The PDK used here is ASAP7 with modified .lib files: the timing, capacitance and power values were changed, while the .lef, .gds and wire RC files are unchanged. All results below are for the modified .lib, and differ from what the original PDK gives.

**config.mk**
```make
export PLATFORM = asap7
export DESIGN_NAME = iopmp_cfg_regs
export DESIGN_NICKNAME = d
export VERILOG_FILES = /design/src/rtl/iopmp_cfg_regs.sv
export SDC_FILE = /design/constraint.sdc
export NUM_CORES = 2
export LEC_CHECK = 0
export BC_NLDM_LIB_FILES = /design/modified/asap7sc7p5t_AO_RVT_FF_nldm_211120.lib /design/modified/asap7sc7p5t_INVBUF_RVT_FF_nldm_220122.lib /design/modified/asap7sc7p5t_OA_RVT_FF_nldm_211120.lib /design/modified/asap7sc7p5t_SIMPLE_RVT_FF_nldm_211120.lib /design/modified/asap7sc7p5t_SEQ_RVT_FF_nldm_220123.lib
export BUFFER_PORTS_ARGS = -buffer_cell BUFx2_ASAP7_75t_R
export CORE_ASPECT_RATIO = 0.75
export CORE_MARGIN = 2
export CORE_UTILIZATION = 50
export CORNER = BC
export CTS_BUF_LIST = BUFx8_ASAP7_75t_R
export DETAILED_ROUTE_END_ITERATION = 10
export MAX_ROUTING_LAYER = M5
export PLACE_DENSITY_LB_ADDON = 0.1
export SLEW_MARGIN = 20
export SYNTH_ARGS = -nofsm -noshare
export SYNTH_HDL_FRONTEND = slang
export SYNTH_SLANG_ARGS = --single-unit
```
**constraint.sdc**
```tcl
# times in ps, capacitances in fF
create_clock -name clk_i -period 580 [get_ports clk_i]
set_input_delay 145 -clock clk_i [delete_from_list [all_inputs] [get_ports clk_i]]
set_output_delay 145 -clock clk_i [all_outputs]
set_load 5 [all_outputs]
```
**src/rtl/iopmp_cfg_regs.sv**
```systemverilog
// IOPMP configuration register file: entry address/config, MD top indices and MDLCK,
// with WARL legalisation, entry/TOR locking and a one-cycle registered response.
module iopmp_cfg_regs #(
  parameter int                    NR_ENTRIES = 16,
  parameter int                    NR_MD      = 4,
  parameter int                    IOPMP_LEN  = 54,
  parameter int                    ADDR_WIDTH = 32,
  parameter logic [ADDR_WIDTH-1:0] BASE_ADDR  = 32'h5000_0000
) (
  input  logic                            clk_i,
  input  logic                            rst_i,
  input  logic                            req_i,
  input  logic                            we_i,
  input  logic [ADDR_WIDTH-1:0]           addr_i,
  input  logic [63:0]                     wdata_i,
  output logic                            rvalid_o,
  output logic [63:0]                     rdata_o,
  output logic                            err_o,
  output logic [NR_ENTRIES*IOPMP_LEN-1:0] entry_addr_o,
  output logic [NR_ENTRIES*8-1:0]         entry_cfg_o,
  output logic [NR_MD*16-1:0]             mdcfg_o,
  output logic [NR_MD:0]                  mdlck_o
);

  logic [ADDR_WIDTH-1:0] off;
  logic                  sel_mdlck, in_mdcfg, in_eaddr, in_ecfg;
  logic [4:0]            md_idx;
  logic [5:0]            ea_idx, ec_idx;

  logic [IOPMP_LEN-1:0] addr_q  [NR_ENTRIES];
  logic [IOPMP_LEN-1:0] addr_d  [NR_ENTRIES];
  logic [7:0]           cfg_q   [NR_ENTRIES];
  logic [7:0]           cfg_d   [NR_ENTRIES];
  logic [15:0]          mdcfg_q [NR_MD];
  logic [15:0]          mdcfg_d [NR_MD];
  logic [15:0]          md_floor[NR_MD];
  logic                 lck_l_q, lck_l_d;
  logic [NR_MD-1:0]     md_lck_q, md_lck_d;
  logic [NR_ENTRIES-1:0] addr_lock;
  logic [15:0]          t_sat;
  logic [7:0]           cfg_legal;
  logic                 hit;
  logic [63:0]          rd_val;
  logic                 unused_wdata;

  // Windows are checked for range and natural alignment; out-of-range indices simply
  // fail to match any register below and fall through to a decode error.
  assign off       = addr_i - BASE_ADDR;
  assign sel_mdlck = (off == '0);
  assign in_mdcfg  = (off >= ADDR_WIDTH'(14'h0800)) && (off < ADDR_WIDTH'(14'h0880)) &&
                     (off[1:0] == 2'b00);
  assign in_eaddr  = (off >= ADDR_WIDTH'(14'h2000)) && (off < ADDR_WIDTH'(14'h2200)) &&
                     (off[2:0] == 3'b000);
  assign in_ecfg   = (off >= ADDR_WIDTH'(14'h3000)) && (off < ADDR_WIDTH'(14'h3040));
  assign md_idx    = off[6:2];
  assign ea_idx    = off[8:3];
  assign ec_idx    = off[5:0];

  assign t_sat     = (wdata_i[15:0] > 16'(NR_ENTRIES)) ? 16'(NR_ENTRIES) : wdata_i[15:0];
  assign cfg_legal = {wdata_i[7], 2'b00, wdata_i[4:2], wdata_i[1] & wdata_i[0], wdata_i[0]};
  assign unused_wdata = ^wdata_i;

  // An address is frozen by its own L bit or by a locked TOR successor.
  always_comb begin
    for (int i = 0; i < NR_ENTRIES; i++) addr_lock[i] = cfg_q[i][7];
    for (int i = 0; i < NR_ENTRIES - 1; i++)
      if (cfg_q[i+1][7] && (cfg_q[i+1][4:3] == 2'b01)) addr_lock[i] = 1'b1;
  end

  always_comb begin
    md_floor[0] = '0;
    for (int m = 1; m < NR_MD; m++) md_floor[m] = mdcfg_q[m-1];
  end

  always_comb begin
    addr_d   = addr_q;
    cfg_d    = cfg_q;
    mdcfg_d  = mdcfg_q;
    lck_l_d  = lck_l_q;
    md_lck_d = md_lck_q;
    hit      = 1'b0;
    rd_val   = '0;
    if (req_i) begin
      if (sel_mdlck) begin
        hit = 1'b1;
        if (we_i && !lck_l_q) begin
          lck_l_d  = wdata_i[0];
          md_lck_d = md_lck_q | wdata_i[NR_MD:1];
        end
        rd_val = 64'({md_lck_d, lck_l_d});
      end
      for (int m = 0; m < NR_MD; m++) begin
        if (in_mdcfg && (md_idx == 5'(m))) begin
          hit = 1'b1;
          if (we_i && !lck_l_q && !md_lck_q[m])
            mdcfg_d[m] = (t_sat < md_floor[m]) ? md_floor[m] : t_sat;
          rd_val = 64'(mdcfg_d[m]);
        end
      end
      for (int i = 0; i < NR_ENTRIES; i++) begin
        if (in_eaddr && (ea_idx == 6'(i))) begin
          hit = 1'b1;
          if (we_i && !addr_lock[i]) addr_d[i] = wdata_i[IOPMP_LEN-1:0];
          rd_val = 64'(addr_d[i]);
        end
        if (in_ecfg && (ec_idx == 6'(i))) begin
          hit = 1'b1;
          if (we_i && !cfg_q[i][7]) cfg_d[i] = cfg_legal;
          rd_val = 64'(cfg_d[i]);
        end
      end
    end
  end

  // Response channel: every request accepted; rvalid_o pulses on the cycle after req_i,
  // with rdata_o/err_o valid only while rvalid_o is high (no backpressure).
  always_ff @(posedge clk_i) begin
    if (rst_i) begin
      addr_q   <= '{default: '0};
      cfg_q    <= '{default: '0};
      mdcfg_q  <= '{default: '0};
      lck_l_q  <= 1'b0;
      md_lck_q <= '0;
      rvalid_o <= 1'b0;
      rdata_o  <= '0;
      err_o    <= 1'b0;
    end else begin
      addr_q   <= addr_d;
      cfg_q    <= cfg_d;
      mdcfg_q  <= mdcfg_d;
      lck_l_q  <= lck_l_d;
      md_lck_q <= md_lck_d;
      rvalid_o <= req_i;
      rdata_o  <= rd_val;
      err_o    <= req_i & ~hit;
    end
  end

  always_comb begin
    entry_addr_o = '0;
    entry_cfg_o  = '0;
    mdcfg_o      = '0;
    for (int i = 0; i < NR_ENTRIES; i++) begin
      entry_addr_o[i*IOPMP_LEN +: IOPMP_LEN] = addr_q[i];
      entry_cfg_o[i*8 +: 8]                  = cfg_q[i];
    end
    for (int m = 0; m < NR_MD; m++) mdcfg_o[m*16 +: 16] = mdcfg_q[m];
  end

  assign mdlck_o = {md_lck_q, lck_l_q};

endmodule
```
**asap7_excerpts/config.mk**
```make
# Excerpt of asap7/config.mk
# The design's config.mk overrides what is set with ?=.
export DONT_USE_CELLS          = *x1p*_ASAP7* *xp*_ASAP7*
export DONT_USE_CELLS          += SDF* ICG*
export IO_PLACER_H             ?= M4
export IO_PLACER_V             ?= M5
export MIN_ROUTING_LAYER       ?= M2
export MIN_CLK_ROUTING_LAYER   ?= M4
export MAX_ROUTING_LAYER       ?= M7
```
**asap7_excerpts/tech.lef**
```lef
# Excerpt of asap7/lef/asap7_tech_1x_201209.lef
LAYER M2
  TYPE ROUTING ;
  DIRECTION HORIZONTAL ;
  WIDTH 0.018 ;
  PITCH 0.045 0.036 ;
END M2
LAYER M3
  TYPE ROUTING ;
  DIRECTION VERTICAL ;
  PITCH 0.036 ;
  WIDTH 0.018 ;
END M3
LAYER M4
  TYPE ROUTING ;
  DIRECTION HORIZONTAL ;
  PITCH 0.048 ;
  WIDTH 0.024 ;
END M4
LAYER M5
  TYPE ROUTING ;
  DIRECTION VERTICAL ;
  PITCH 0.048 ;
  WIDTH 0.024 ;
END M5
LAYER M6
  TYPE ROUTING ;
  DIRECTION HORIZONTAL ;
  PITCH 0.064 ;
  WIDTH 0.032 ;
END M6
LAYER M7
  TYPE ROUTING ;
  DIRECTION VERTICAL ;
  PITCH 0.064 ;
  WIDTH 0.032 ;
  TYPE ROUTING ;
  DIRECTION VERTICAL ;
END M7
# Excerpt of asap7/lef/asap7sc7p5t_28_R_1x_220121a.lef
SITE asap7sc7p5t
  CLASS CORE ;
  SIZE 0.054 BY 0.270 ;
END asap7sc7p5t
```
**asap7_excerpts/setRC.tcl**
```tcl
# Excerpt of asap7/setRC.tcl
# kohm/um and fF/um, for estimates until the routed wires are extracted.
set_layer_rc -layer M2 -resistance 4.62311E-02 -capacitance 1.84542E-01
set_layer_rc -layer M3 -resistance 3.63251E-02 -capacitance 1.53955E-01
set_layer_rc -layer M4 -resistance 2.03083E-02 -capacitance 1.89434E-01
set_layer_rc -layer M5 -resistance 1.93005E-02 -capacitance 1.71593E-01
set_layer_rc -layer M6 -resistance 1.18619E-02 -capacitance 1.76146E-01
set_layer_rc -layer M7 -resistance 1.25311E-02 -capacitance 1.47030E-01
set_wire_rc -signal -resistance 3.23151E-02 -capacitance 1.73323E-01
set_wire_rc -clock -resistance 5.13971E-02 -capacitance 1.44549E-01
```
**asap7_excerpts/modified/cells.lib**
```liberty
/* modified .lib (not the original values) */
/* Excerpt of the modified library that the flow read. It holds, for a selection of cell families,
   the type with the most instances after synthesis. Some cells of the worst setup path after layout
   are included. Some of that path's arcs have their delay table, with only the index points near
   the path's slews and loads. Where several tables fit an arc's edges, the slowest sets its delay;
   tables that set no delay on this path are left out. The other tables are samples, cut to their
   first index points. All files have the units and conditions of the first. Everything else is left
   out. */
/* /design/modified/asap7sc7p5t_AO_RVT_FF_nldm_211120.lib (modified) */
library (asap7sc7p5t_AO_RVT_FF_nldm_211120) {
  delay_model : table_lookup;
  capacitive_load_unit (1,ff);
  leakage_power_unit : "1pW";
  time_unit : "1ps";
  voltage_unit : "1V";
  nom_voltage : 0.77;
  lu_table_template (delay_template_7x7_x1) {
    variable_1 : input_net_transition;
    variable_2 : total_output_net_capacitance;
  }
  cell (AO21x1_ASAP7_75t_R) {
    area : 0.08748;
    leakage_power () {
      value : 134.505;
    }
    pin (Y) {
      direction : output;
      function : "(A1 * A2) + (B)";
    }
    pin (A1) {
      direction : input;
      capacitance : 0.477406;
      rise_capacitance : 0.477406;
      fall_capacitance : 0.47093;
    }
    pin (A2) {
      direction : input;
      capacitance : 0.488313;
      rise_capacitance : 0.488313;
      fall_capacitance : 0.488181;
    }
    pin (B) {
      direction : input;
      capacitance : 0.488537;
      rise_capacitance : 0.48265;
      fall_capacitance : 0.488537;
    }
  }
  cell (AOI221x1_ASAP7_75t_R) {
    area : 0.20412;
    pin (Y) {
      direction : output;
      function : "(!A1 * !B1 * !C) + (!A1 * !B2 * !C) + (!A2 * !B1 * !C) + (!A2 * !B2 * !C)";
      timing () {
        related_pin : "A2";
        timing_sense : negative_unate;
        timing_type : combinational;
        when : "(A1 * !B1 * !B2 * !C)";
        cell_fall (delay_template_7x7_x1) {
          index_1 ("10, 20");
          index_2 ("0.72, 1.44, 2.88");
          values ( \
            "7.26588, 8.98425, 12.2973", \
            "8.30593, 10.056, 13.3563" \
          );
        }
      }
    }
    pin (A1) {
      direction : input;
      capacitance : 0.751261;
      rise_capacitance : 0.738124;
      fall_capacitance : 0.751261;
    }
    pin (A2) {
      direction : input;
      capacitance : 0.715876;
      rise_capacitance : 0.708191;
      fall_capacitance : 0.715876;
    }
    pin (B1) {
      direction : input;
      capacitance : 0.753105;
      rise_capacitance : 0.741101;
      fall_capacitance : 0.753105;
    }
    pin (B2) {
      direction : input;
      capacitance : 0.721642;
      rise_capacitance : 0.71452;
      fall_capacitance : 0.721642;
    }
    pin (C) {
      direction : input;
      capacitance : 0.734073;
      rise_capacitance : 0.734073;
      fall_capacitance : 0.733168;
    }
  }
}
/* /design/modified/asap7sc7p5t_INVBUF_RVT_FF_nldm_220122.lib (modified) */
library (asap7sc7p5t_INVBUF_RVT_FF_nldm_211120) {
  lu_table_template (delay_template_7x7_x1) {
    variable_1 : input_net_transition;
    variable_2 : total_output_net_capacitance;
  }
  cell (BUFx2_ASAP7_75t_R) {
    area : 0.0729;
    leakage_power () {
      value : 140.905;
    }
    pin (Y) {
      direction : output;
      function : "A";
      timing () {
        related_pin : "A";
        timing_sense : positive_unate;
        timing_type : combinational;
        cell_rise (delay_template_7x7_x1) {
          index_1 ("5, 10, 20");
          index_2 ("11.52, 23.04, 46.08, 92.16");
          values ( \
            "14.5837, 22.8214, 39.2333, 72.0112", \
            "15.4138, 23.6492, 40.0591, 72.8417", \
            "16.8755, 25.1167, 41.5245, 74.3094" \
          );
        }
      }
    }
    pin (A) {
      direction : input;
      capacitance : 0.530879;
      rise_capacitance : 0.530879;
      fall_capacitance : 0.53057;
    }
  }
  cell (INVx1_ASAP7_75t_R) {
    area : 0.04374;
    leakage_power () {
      value : 26.7453;
    }
    pin (Y) {
      direction : output;
      function : "!A";
      timing () {
        related_pin : "A";
        timing_sense : negative_unate;
        timing_type : combinational;
        cell_rise (delay_template_7x7_x1) {
          index_1 ("5, 10");
          index_2 ("0.72, 1.44");
          values ( \
            "4.06697, 5.61338", \
            "5.22433, 6.9302" \
          );
        }
      }
    }
    pin (A) {
      direction : input;
      capacitance : 0.581159;
      rise_capacitance : 0.581126;
      fall_capacitance : 0.581159;
    }
  }
}
/* /design/modified/asap7sc7p5t_OA_RVT_FF_nldm_211120.lib (modified) */
library (asap7sc7p5t_OA_RVT_FF_nldm_211120) {
  lu_table_template (delay_template_7x7_x1) {
    variable_1 : input_net_transition;
    variable_2 : total_output_net_capacitance;
  }
  power_lut_template (power_template_7x7_x1) {
    variable_1 : input_transition_time;
    variable_2 : total_output_net_capacitance;
  }
  cell (OA211x2_ASAP7_75t_R) {
    area : 0.11664;
    leakage_power () {
      value : 139.535;
    }
    pin (Y) {
      direction : output;
      function : "(A1 * B * C) + (A2 * B * C)";
      timing () {
        related_pin : "C";
        timing_sense : positive_unate;
        timing_type : combinational;
        when : "(A1 * A2 * B)";
        cell_fall (delay_template_7x7_x1) {
          index_1 ("5, 10");
          index_2 ("1.44, 2.88");
          values ( \
            "24.9722, 27.6443", \
            "26.377, 29.0612" \
          );
        }
      }
      internal_power () {
        related_pin : "C";
        when : "(!A1 * A2 * B)";
        rise_power (power_template_7x7_x1) {
          index_1 ("5, 10");
          index_2 ("1.44, 2.88");
          values ( \
            "0.162054, 0.16629", \
            "0.160551, 0.164644" \
          );
        }
      }
    }
    pin (A1) {
      direction : input;
      capacitance : 0.497873;
      rise_capacitance : 0.493708;
      fall_capacitance : 0.497873;
    }
    pin (A2) {
      direction : input;
      capacitance : 0.524785;
      rise_capacitance : 0.524462;
      fall_capacitance : 0.524785;
    }
    pin (B) {
      direction : input;
      capacitance : 0.402056;
      rise_capacitance : 0.402056;
      fall_capacitance : 0.395868;
    }
    pin (C) {
      direction : input;
      capacitance : 0.41148;
      rise_capacitance : 0.41148;
      fall_capacitance : 0.404011;
    }
  }
  cell (OAI21x1_ASAP7_75t_R) {
    area : 0.11664;
    pin (Y) {
      direction : output;
      function : "(!A1 * !A2) + (!B)";
      timing () {
        related_pin : "A2";
        timing_sense : negative_unate;
        timing_type : combinational;
        cell_rise (delay_template_7x7_x1) {
          index_1 ("10, 20");
          index_2 ("1.44, 2.88");
          values ( \
            "9.84538, 13.2587", \
            "11.774, 15.4641" \
          );
        }
      }
    }
    pin (A1) {
      direction : input;
      capacitance : 1.14007;
      rise_capacitance : 1.14007;
      fall_capacitance : 1.12693;
    }
    pin (A2) {
      direction : input;
      capacitance : 0.992606;
      rise_capacitance : 0.991401;
      fall_capacitance : 0.992606;
    }
    pin (B) {
      direction : input;
      capacitance : 1.26858;
      rise_capacitance : 1.26801;
      fall_capacitance : 1.26858;
    }
  }
}
/* /design/modified/asap7sc7p5t_SIMPLE_RVT_FF_nldm_211120.lib (modified) */
library (asap7sc7p5t_SIMPLE_RVT_FF_nldm_250407) {
  lu_table_template (delay_template_7x7) {
    variable_1 : input_net_transition;
    variable_2 : total_output_net_capacitance;
  }
  power_lut_template (power_template_7x7) {
    variable_1 : input_transition_time;
    variable_2 : total_output_net_capacitance;
  }
  cell (AND2x2_ASAP7_75t_R) {
    area : 0.08748;
    cell_leakage_power : 113.323;
    leakage_power () {
      value : 113.323;
    }
    pin (Y) {
      direction : output;
      function : "(A * B)";
      timing () {
        related_pin : "A";
        timing_sense : positive_unate;
        timing_type : combinational;
        cell_rise (delay_template_7x7) {
          index_1 ("5, 10, 20");
          index_2 ("1.44, 2.88, 5.76");
          values ( \
            "13.0472, 15.2813, 19.1351", \
            "13.9181, 16.15, 19.9987", \
            "15.4723, 17.7161, 21.5762" \
          );
        }
      }
    }
    pin (A) {
      direction : input;
      capacitance : 0.412835;
      rise_capacitance : 0.412835;
      fall_capacitance : 0.404592;
    }
    pin (B) {
      direction : input;
      capacitance : 0.421218;
      rise_capacitance : 0.420581;
      fall_capacitance : 0.421218;
    }
  }
  cell (MAJx2_ASAP7_75t_R) {
    area : 0.13122;
    cell_leakage_power : 132.383;
    leakage_power () {
      value : 132.383;
    }
    pin (Y) {
      direction : output;
      function : "(A * B) + (A * C) + (B * C)";
      timing () {
        related_pin : "A";
        timing_sense : positive_unate;
        timing_type : combinational;
        cell_rise (delay_template_7x7) {
          index_1 ("5, 10");
          index_2 ("1.44, 2.88, 5.76");
          values ( \
            "14.4014, 16.6295, 20.4411", \
            "15.653, 17.8777, 21.68" \
          );
        }
      }
    }
    pin (A) {
      direction : input;
      capacitance : 0.567677;
      rise_capacitance : 0.567677;
      fall_capacitance : 0.567413;
    }
    pin (B) {
      direction : input;
      capacitance : 1.0756;
      rise_capacitance : 1.0661;
      fall_capacitance : 1.0756;
    }
    pin (C) {
      direction : input;
      capacitance : 0.926272;
      rise_capacitance : 0.924079;
      fall_capacitance : 0.926272;
    }
  }
  cell (NAND2x1_ASAP7_75t_R) {
    area : 0.08748;
    cell_leakage_power : 124.139;
    leakage_power () {
      value : 124.139;
    }
    pin (Y) {
      direction : output;
      function : "(!A) + (!B)";
      timing () {
        related_pin : "A";
        timing_sense : negative_unate;
        timing_type : combinational;
        cell_rise (delay_template_7x7) {
          index_1 ("5, 10, 20");
          index_2 ("0.72, 1.44");
          values ( \
            "4.88561, 6.14704", \
            "5.91821, 7.18717", \
            "7.74541, 9.25527" \
          );
        }
      }
      internal_power () {
        related_pin : "B";
        rise_power (power_template_7x7) {
          index_1 ("5, 10");
          index_2 ("0.72, 1.44");
          values ( \
            "0.137266, 0.150076", \
            "0.125194, 0.136309" \
          );
        }
      }
    }
    pin (A) {
      direction : input;
      capacitance : 1.01424;
      rise_capacitance : 1.01424;
      fall_capacitance : 0.982591;
    }
    pin (B) {
      direction : input;
      capacitance : 1.01572;
      rise_capacitance : 1.0142;
      fall_capacitance : 1.01572;
    }
  }
  cell (NOR2x1_ASAP7_75t_R) {
    area : 0.08748;
    cell_leakage_power : 53.2126;
    leakage_power () {
      value : 53.2126;
    }
    pin (Y) {
      direction : output;
      function : "(!A * !B)";
    }
    pin (A) {
      direction : input;
      capacitance : 0.882446;
      rise_capacitance : 0.852728;
      fall_capacitance : 0.882446;
    }
    pin (B) {
      direction : input;
      capacitance : 0.894394;
      rise_capacitance : 0.894394;
      fall_capacitance : 0.892806;
    }
  }
  cell (NOR3x1_ASAP7_75t_R) {
    area : 0.16038;
    pin (Y) {
      direction : output;
      function : "(!A * !B * !C)";
      timing () {
        related_pin : "B";
        timing_sense : negative_unate;
        timing_type : combinational;
        cell_fall (delay_template_7x7) {
          index_1 ("40, 80, 160");
          index_2 ("5.76, 11.52");
          values ( \
            "19.7859, 28.4076", \
            "25.7334, 36.186", \
            "33.9395, 47.5815" \
          );
        }
      }
    }
    pin (A) {
      direction : input;
      capacitance : 1.16254;
      rise_capacitance : 1.16254;
      fall_capacitance : 1.15872;
    }
    pin (B) {
      direction : input;
      capacitance : 1.13116;
      rise_capacitance : 1.09125;
      fall_capacitance : 1.13116;
    }
    pin (C) {
      direction : input;
      capacitance : 1.09933;
      rise_capacitance : 1.05508;
      fall_capacitance : 1.09933;
    }
  }
  cell (OR4x1_ASAP7_75t_R) {
    area : 0.10206;
    cell_leakage_power : 90.1429;
    leakage_power () {
      value : 90.1429;
    }
    pin (Y) {
      direction : output;
      function : "(A) + (B) + (C) + (D)";
      timing () {
        related_pin : "D";
        timing_sense : positive_unate;
        timing_type : combinational;
        cell_fall (delay_template_7x7) {
          index_1 ("10, 20, 40");
          index_2 ("0.72, 1.44");
          values ( \
            "16.8143, 18.6547", \
            "17.7783, 19.6237", \
            "19.2993, 21.1839" \
          );
        }
      }
    }
    pin (A) {
      direction : input;
      capacitance : 0.630653;
      rise_capacitance : 0.630653;
      fall_capacitance : 0.629165;
    }
    pin (B) {
      direction : input;
      capacitance : 0.589099;
      rise_capacitance : 0.578058;
      fall_capacitance : 0.589099;
    }
    pin (C) {
      direction : input;
      capacitance : 0.587841;
      rise_capacitance : 0.575679;
      fall_capacitance : 0.587841;
    }
    pin (D) {
      direction : input;
      capacitance : 0.605225;
      rise_capacitance : 0.592003;
      fall_capacitance : 0.605225;
    }
  }
  cell (TIELOx1_ASAP7_75t_R) {
    area : 0.04374;
    cell_leakage_power : 2.31092;
    leakage_power () {
      value : 2.31092;
    }
    pin (L) {
      direction : output;
      function : "0";
    }
  }
  cell (XNOR2x1_ASAP7_75t_R) {
    area : 0.17496;
    cell_leakage_power : 196.13;
    leakage_power () {
      value : 196.13;
    }
    pin (Y) {
      direction : output;
      function : "(A * B) + (!A * !B)";
      timing () {
        related_pin : "A";
        timing_sense : non_unate;
        timing_type : combinational;
        cell_rise (delay_template_7x7) {
          index_1 ("5, 10");
          index_2 ("0.72, 1.44");
          values ( \
            "4.59631, 5.82445", \
            "5.56856, 6.77356" \
          );
        }
      }
    }
    pin (A) {
      direction : input;
      capacitance : 1.32816;
      rise_capacitance : 1.2929;
      fall_capacitance : 1.32816;
    }
    pin (B) {
      direction : input;
      capacitance : 1.3424;
      rise_capacitance : 1.33111;
      fall_capacitance : 1.3424;
    }
  }
}
/* /design/modified/asap7sc7p5t_SEQ_RVT_FF_nldm_220123.lib (modified) */
library (asap7sc7p5t_SEQ_RVT_FF_nldm_220123) {
  lu_table_template (delay_template_7x7) {
    variable_1 : input_net_transition;
    variable_2 : total_output_net_capacitance;
  }
  power_lut_template (passive_power_template_7x1) {
    variable_1 : input_transition_time;
  }
  cell (DFFHQNx1_ASAP7_75t_R) {
    area : 0.2916;
    leakage_power () {
      value : 185.359;
    }
    pin (QN) {
      direction : output;
      function : "IQN";
      timing () {
        related_pin : "CLK";
        timing_sense : non_unate;
        timing_type : rising_edge;
        cell_rise (delay_template_7x7) {
          index_1 ("5, 10, 20");
          index_2 ("0.72, 1.44, 2.88");
          values ( \
            "25.6537, 28.1855, 32.325", \
            "26.8491, 29.3507, 33.4949", \
            "28.7977, 31.331, 35.4697" \
          );
        }
      }
    }
    pin (CLK) {
      direction : input;
      capacitance : 0.375847;
      rise_capacitance : 0.372563;
      fall_capacitance : 0.375847;
      internal_power () {
        when : "(!D * !QN)";
        fall_power (passive_power_template_7x1) {
          index_1 ("5, 10, 20");
          values ( \
            "0.613148, 0.608199, 0.603794" \
          );
        }
      }
    }
    pin (D) {
      direction : input;
      capacitance : 0.447372;
      rise_capacitance : 0.447372;
      fall_capacitance : 0.445864;
    }
    ff (IQN,IQNN) {
      clocked_on : "CLK";
      next_state : "!D";
    }
  }
}
```
The following results are with the modified .lib, not the original.
### Use of the excerpt's cells after synthesis

Instances and area
* OA211x2: number 1321, total area 154.081 µm²
* INVx1: number 1189, total area 52.007 µm²
* DFFHQNx1: number 1117, total area 325.717 µm²
* NAND2x1: number 1100, total area 96.228 µm²
* AO21x1: number 984, total area 86.080 µm²
* BUFx2: number 885, total area 64.516 µm²
* AND2x2: number 666, total area 58.262 µm²
* NOR2x1: number 448, total area 39.191 µm²
* OR4x1: number 116, total area 11.839 µm²
* OAI21x1: number 15, total area 1.750 µm²
* AOI221x1: number 4, total area 0.816 µm²
* NOR3x1: number 4, total area 0.642 µm²
* XNOR2x1: number 2, total area 0.350 µm²
* MAJx2: number 1, total area 0.131 µm²
* TIELOx1: number 1, total area 0.044 µm²
* types not in the excerpt (26): number 865, total area 94.464 µm²
* total: number 8718, total area 986.118 µm²

### Slew, load and delay along the final worst setup path

With extracted wires. A load is pins plus wire; the timer also models wire resistance, so a delay can differ from the table's value at that load.

* kind: input -> register
* arrival at the input port: 145.0 ps

Arcs
* BUFx2: arc A -> Y, transitions rise -> rise, input wire delay 0.2 ps, input transition 0.8 ps, load capacitance 27.79 fF, arc delay 11.6 ps, output arrival 156.9 ps
* OR4x1: arc D -> Y, transitions rise -> rise, input wire delay 35.1 ps, input transition 114.1 ps, load capacitance 17.85 fF, arc delay 31.4 ps, output arrival 223.4 ps
* NOR3x1: arc B -> Y, transitions rise -> fall, input wire delay 25.4 ps, input transition 106.8 ps, load capacitance 6.14 fF, arc delay 28.8 ps, output arrival 277.6 ps
* OA211x2: arc B -> Y, transitions fall -> fall, input wire delay 0.8 ps, input transition 36.0 ps, load capacitance 0.85 fF, arc delay 31.9 ps, output arrival 310.2 ps
* OA211x2: arc A2 -> Y, transitions fall -> fall, input wire delay 0.1 ps, input transition 8.8 ps, load capacitance 3.85 fF, arc delay 25.2 ps, output arrival 335.5 ps
* OA211x2: arc A2 -> Y, transitions fall -> fall, input wire delay 0.4 ps, input transition 16.5 ps, load capacitance 0.81 fF, arc delay 22.4 ps, output arrival 358.3 ps
* AO211x2: arc B -> Y, transitions fall -> fall, input wire delay 0.1 ps, input transition 8.7 ps, load capacitance 1.72 fF, arc delay 10.0 ps, output arrival 368.3 ps
* OA211x2: arc C -> Y, transitions fall -> fall, input wire delay 0.2 ps, input transition 5.3 ps, load capacitance 0.82 fF, arc delay 23.9 ps, output arrival 392.4 ps
* OA222x2: arc C1 -> Y, transitions fall -> fall, input wire delay 0.1 ps, input transition 8.9 ps, load capacitance 1.73 fF, arc delay 22.5 ps, output arrival 415.0 ps
* OAI21x1: arc A2 -> Y, transitions fall -> rise, input wire delay 0.3 ps, input transition 10.2 ps, load capacitance 2.21 fF, arc delay 11.6 ps, output arrival 426.8 ps
* AO221x1: arc A1 -> Y, transitions rise -> rise, input wire delay 0.5 ps, input transition 32.2 ps, load capacitance 3.37 fF, arc delay 19.2 ps, output arrival 446.6 ps
* AOI221x1: arc A2 -> Y, transitions rise -> fall, input wire delay 1.0 ps, input transition 14.8 ps, load capacitance 1.70 fF, arc delay 10.0 ps, output arrival 457.6 ps
* OR4x1: arc D -> Y, transitions fall -> fall, input wire delay 0.4 ps, input transition 14.9 ps, load capacitance 1.15 fF, arc delay 18.3 ps, output arrival 476.3 ps
* AO222x2: arc C2 -> Y, transitions fall -> fall, input wire delay 0.2 ps, input transition 7.9 ps, load capacitance 1.22 fF, arc delay 16.1 ps, output arrival 492.6 ps
* OR3x1: arc C -> Y, transitions fall -> fall, input wire delay 0.2 ps, input transition 6.2 ps, load capacitance 0.79 fF, arc delay 12.9 ps, output arrival 505.7 ps
* OA211x2: arc C -> Y, transitions fall -> fall, input wire delay 0.1 ps, input transition 5.7 ps, load capacitance 0.66 fF, arc delay 23.7 ps, output arrival 529.5 ps

* arrival: 529.5 ps
* required time: 618.9 ps
* setup slack: 89.4 ps

The following results are with the modified .lib, not the original.
==> flow_summary_export.csv <==
group,metric,value,unit
status,status,"complete, but fails checks",
status,violations,"slew limit",
global_routing,grt.total_usage,30.6,%
detailed_routing,post_drt_via_cell_ratio,9.81,
global_routing,overflow,0,
timing,hold_viol,0,
final_layout,fill_cells,11177,
power,p_int,3.71,mW
detailed_routing,remaining_drc_errors,0,
power,sequentialPowerShare,49.0,%
placement,detailed_place_hpwl,37300,um
detailed_routing,m2_length,15200,um
synth,yosys.area.top_type,"DFFHQNx1",
timing,clock_skew,6.19,ps
final_layout,stdcell_area,1070,um^2
die,io_pins,1227,
timing,setup_viol,0,
final_layout,multiInputGateArea,544,um^2
clocking,clk_latency,47,ps
power,power.share.switching,26.5,%
die,die-area,2350,um^2
worst_setup_path,worstSetupEndpointType,"register",
clocking,htreeDepth,3,
worst_setup_path,critPathArrivalTime,530,ps
worst_setup_path,crit_type,"in2reg",
clocking,clock-sinks,1117,
global_routing,grt_pass1_vias,74161,
die,die_y,42.5,um
detailed_routing,num_vias,96216,
timing,fmax,2.04,GHz
final_layout,final-seq-area,326,um^2
detailed_routing,drt_iter0_drc,3265,
detailed_routing,drtPass1Iterations,5,
worst_setup_path,cp.required,619,ps
timing,fin_crit,491,ps
worst_hold_path,whs_path_depth,1,
clocking,numCtsBuffers,118,
die,num_rows,141,
job,drv_cap,0,
worst_hold_path,min_to,"entry_cfg_o[101]$_SDFFE_PP0P_",
synth,synthTopCellsByArea,"DFFHQNx1 (33%), OA211x2 (16%), NAND2x1 (9.8%)",
final_layout,diodes,0,
worst_setup_path,start_kind,"primary input",
power,p_leak,1100,nW
power,power.share.clock,41.4,%
worst_hold_path,hold_class,"reg2reg",
final_layout,final_util,54.7,%
synth,syn_area_per_cell,0.113,um^2
global_routing,grt_pass1_wl,62700,um
placement,numPortBuffers,1206,
timing,final.setup.tns,0,ps
power,ir_worst_vdd,2.32,mV
clocking,tritoncts,"built",
timing,tightest_slew,346,ps
detailed_routing,wirelength,49100,um
synth,synth_top_area_share,33.0,%
placement,dpl.cell_count,9592,
synth,ys_ff_latch,1117,
die,die_x,55.3,um
detailed_routing,wl_m4,13300,um
power,p_per_area,4740,nW/um^2
detailed_routing,drtAntennaViolNets,0,
worst_setup_path,r2r-start,"entry_cfg_o[55]$_SDFFE_PP0P_",
final_layout,drive_above_1_share,39.9,%
worst_setup_path,r2r_slack,265,ps
clocking,cts-hold-fix-buffers,0,
die,design.core.area,1950,um^2
synth,seq_area_frac_synth,33.0,%
final_layout,syn2layout_area_growth,8.03,%
power,p_sw,1.34,mW
final_layout,final_cells,9806,
die,start_util,50.6,%
synth,syn_area,986,um^2
worst_setup_path,crit_fanout,24,
clocking,postCtsResizedCells,0,
placement,placedInstanceArea,1030,um^2
placement,gp_congestion,0.889,
timing,slew_viol_final,53,
timing,slew_headroom,-8.13,%
clocking,ctsLongestPathBuffers,3,
synth,synthCells,8718,
clocking,cts.clk_slew.worst_paths,6,ps
synth,synth_ff_type,"DFFHQNx1",
synth,synth_cell_types,41,
power,comb_power_share,9.5,%
synth,async_flop_share,0,%
detailed_routing,wl_per_cell,5.01,um
timing,finalCritPeriodShare,84.6,%
detailed_routing,route.m3.wl,18500,um
timing,rsz0062_at_grt,"false",
global_routing,grt_max_degree,197,
clocking,postCtsSetupRepairBufs,0,
synth,yosysWarnings,1,
worst_setup_path,r2r_end,"rdata_o[38]$_SDFF_PP0_",
worst_hold_path,hp-start,"entry_cfg_o[101]$_SDFFE_PP0P_",
worst_setup_path,r2r_cells,8,
clocking,clockRootBuffer,"BUFx8",
final_layout,nets,9389,
## Yosys cell counts, drive strengths merged, types with 106 or more instances
cell type  count
BUF          886
OR4          117
INV         1189
AO21         984
DFFHQN      1117
OA211       1321
NAND2       1100
NOR2         448
OR2          110
AND2         666
OR5          106
AND3         190
## cell families (layout without fill, tap and decap cells)
group                      Yosys count  count (layout)  share of synthesized area [%]
and+or+nand+nor                   2848            2848                           25.9
adders and majority gates            1               1                         0.0133
AOI/OAI and AO/OA                 2672            2672                           29.2
xor gates and xnor gates             4               4                         0.0680
other                                1              10                        0.00444
buffers and inverters             2075            2729                           11.8
DFF                               1117            1117                           33.0
## layer usage
layer,global-route usage (%),vias up,part of all wire [%]
M1,-,30612,-
M2,51.5,51297,31
M3,37.4,12698,38
M4,23.5,1609,27
M5,5.58,0,4.4
M6,-,0,0
M7,-,-,0
## cell type report
type                       instances  area share, %
timing repair buffer            1328           9.46
clock inverter                    63          0.385
sequential                      1117           30.6
tie                               10         0.0411
clock buffer                     149           2.45
multi-input combinational       5525           51.0
inverter                        1189           4.89
tap                              425           1.16
## stage by stage
stage          power, mW  hold slack (ps)  worst slack (ps)
6_report            5.05             25.0              89.4
5_1_grt             5.09             25.9              97.5
4_1_cts             4.97             24.9               128
3_5_place_dp        2.97             24.5              73.9
3_3_place_gp        2.96             24.5              75.5
2_1_floorplan       2.87             23.9               174
## power by group through the flow
stage	clock network (mW)	logic, mW	registers, mW
2_1_floorplan	0	0.353	2.52
3_3_place_gp	0	0.442	2.52
3_5_place_dp	0	0.447	2.52
4_1_cts	2.05	0.449	2.48
5_1_grt	2.14	0.477	2.47
6_report	2.09	0.481	2.47
## state kept, by name (all words and copies together) (netlist names)
signal and count:
rdata_o 54, md_lck_q 4, rvalid_o 1, mdcfg_o 64
err_o 1, lck_l_q 1, entry_cfg_o 128, entry_addr_o 864
## cells in the final DEF, fill, tap and decap left out, types with 5 or more instances in the layout
cell / netlist / routed
OA211x2: 1321 / 1321
INVx1: 1189 / 1218
BUFx2: 885 / 1206
DFFHQNx1: 1117 / 1117
NAND2x1: 1100 / 1100
AO21x1: 984 / 984
AND2x2: 666 / 666
NOR2x1: 448 / 448
AND3x1: 190 / 190
BUFx8: 0 / 149
OR4x1: 116 / 116
OR2x2: 110 / 110
OR5x1: 106 / 106
BUFx3: 1 / 101
OA21x2: 91 / 91
AO32x1: 77 / 77
AO221x1: 64 / 64
OR3x1: 64 / 63
AOI21x1: 43 / 43
AND4x1: 32 / 32
AOI211x1: 23 / 23
INVx2: 0 / 16
BUFx6f: 0 / 16
OAI21x1: 15 / 15
AO222x2: 12 / 12
TIELOx1: 1 / 10
INVx3: 0 / 10
AND5x1: 8 / 8
OA222x2: 7 / 7
OA33x2: 7 / 7
AO22x1: 5 / 5
AOI22x1: 5 / 5
## critical path, stage by stage
cell	delay [ps]
BUFx2	12
OR4x1	31
NOR3x1	29
OA211x2	32
OA211x2	25
OA211x2	22
AO211x2	10
OA211x2	24
OA222x2	22
OAI21x1	12
AO221x1	19
AOI221x1	10
OR4x1	18
AO222x2	16
OR3x1	13
OA211x2	24
## worst max-delay path by stage
stage	from	to	cells past startpoint	slack (ps)
finish	wdata_i[5]	rdata_o[3]$_SDFF_PP0_	16	89
global route	wdata_i[5]	rdata_o[3]$_SDFF_PP0_	16	98
CTS	wdata_i[5]	rdata_o[3]$_SDFF_PP0_	16	128
detailed placement	wdata_i[5]	rdata_o[3]$_SDFF_PP0_	16	74
global placement	wdata_i[5]	rdata_o[3]$_SDFF_PP0_	16	75
floorplan	wdata_i[10]	rdata_o[3]$_SDFF_PP0_	16	174
Power figures use the tool's default switching activity.
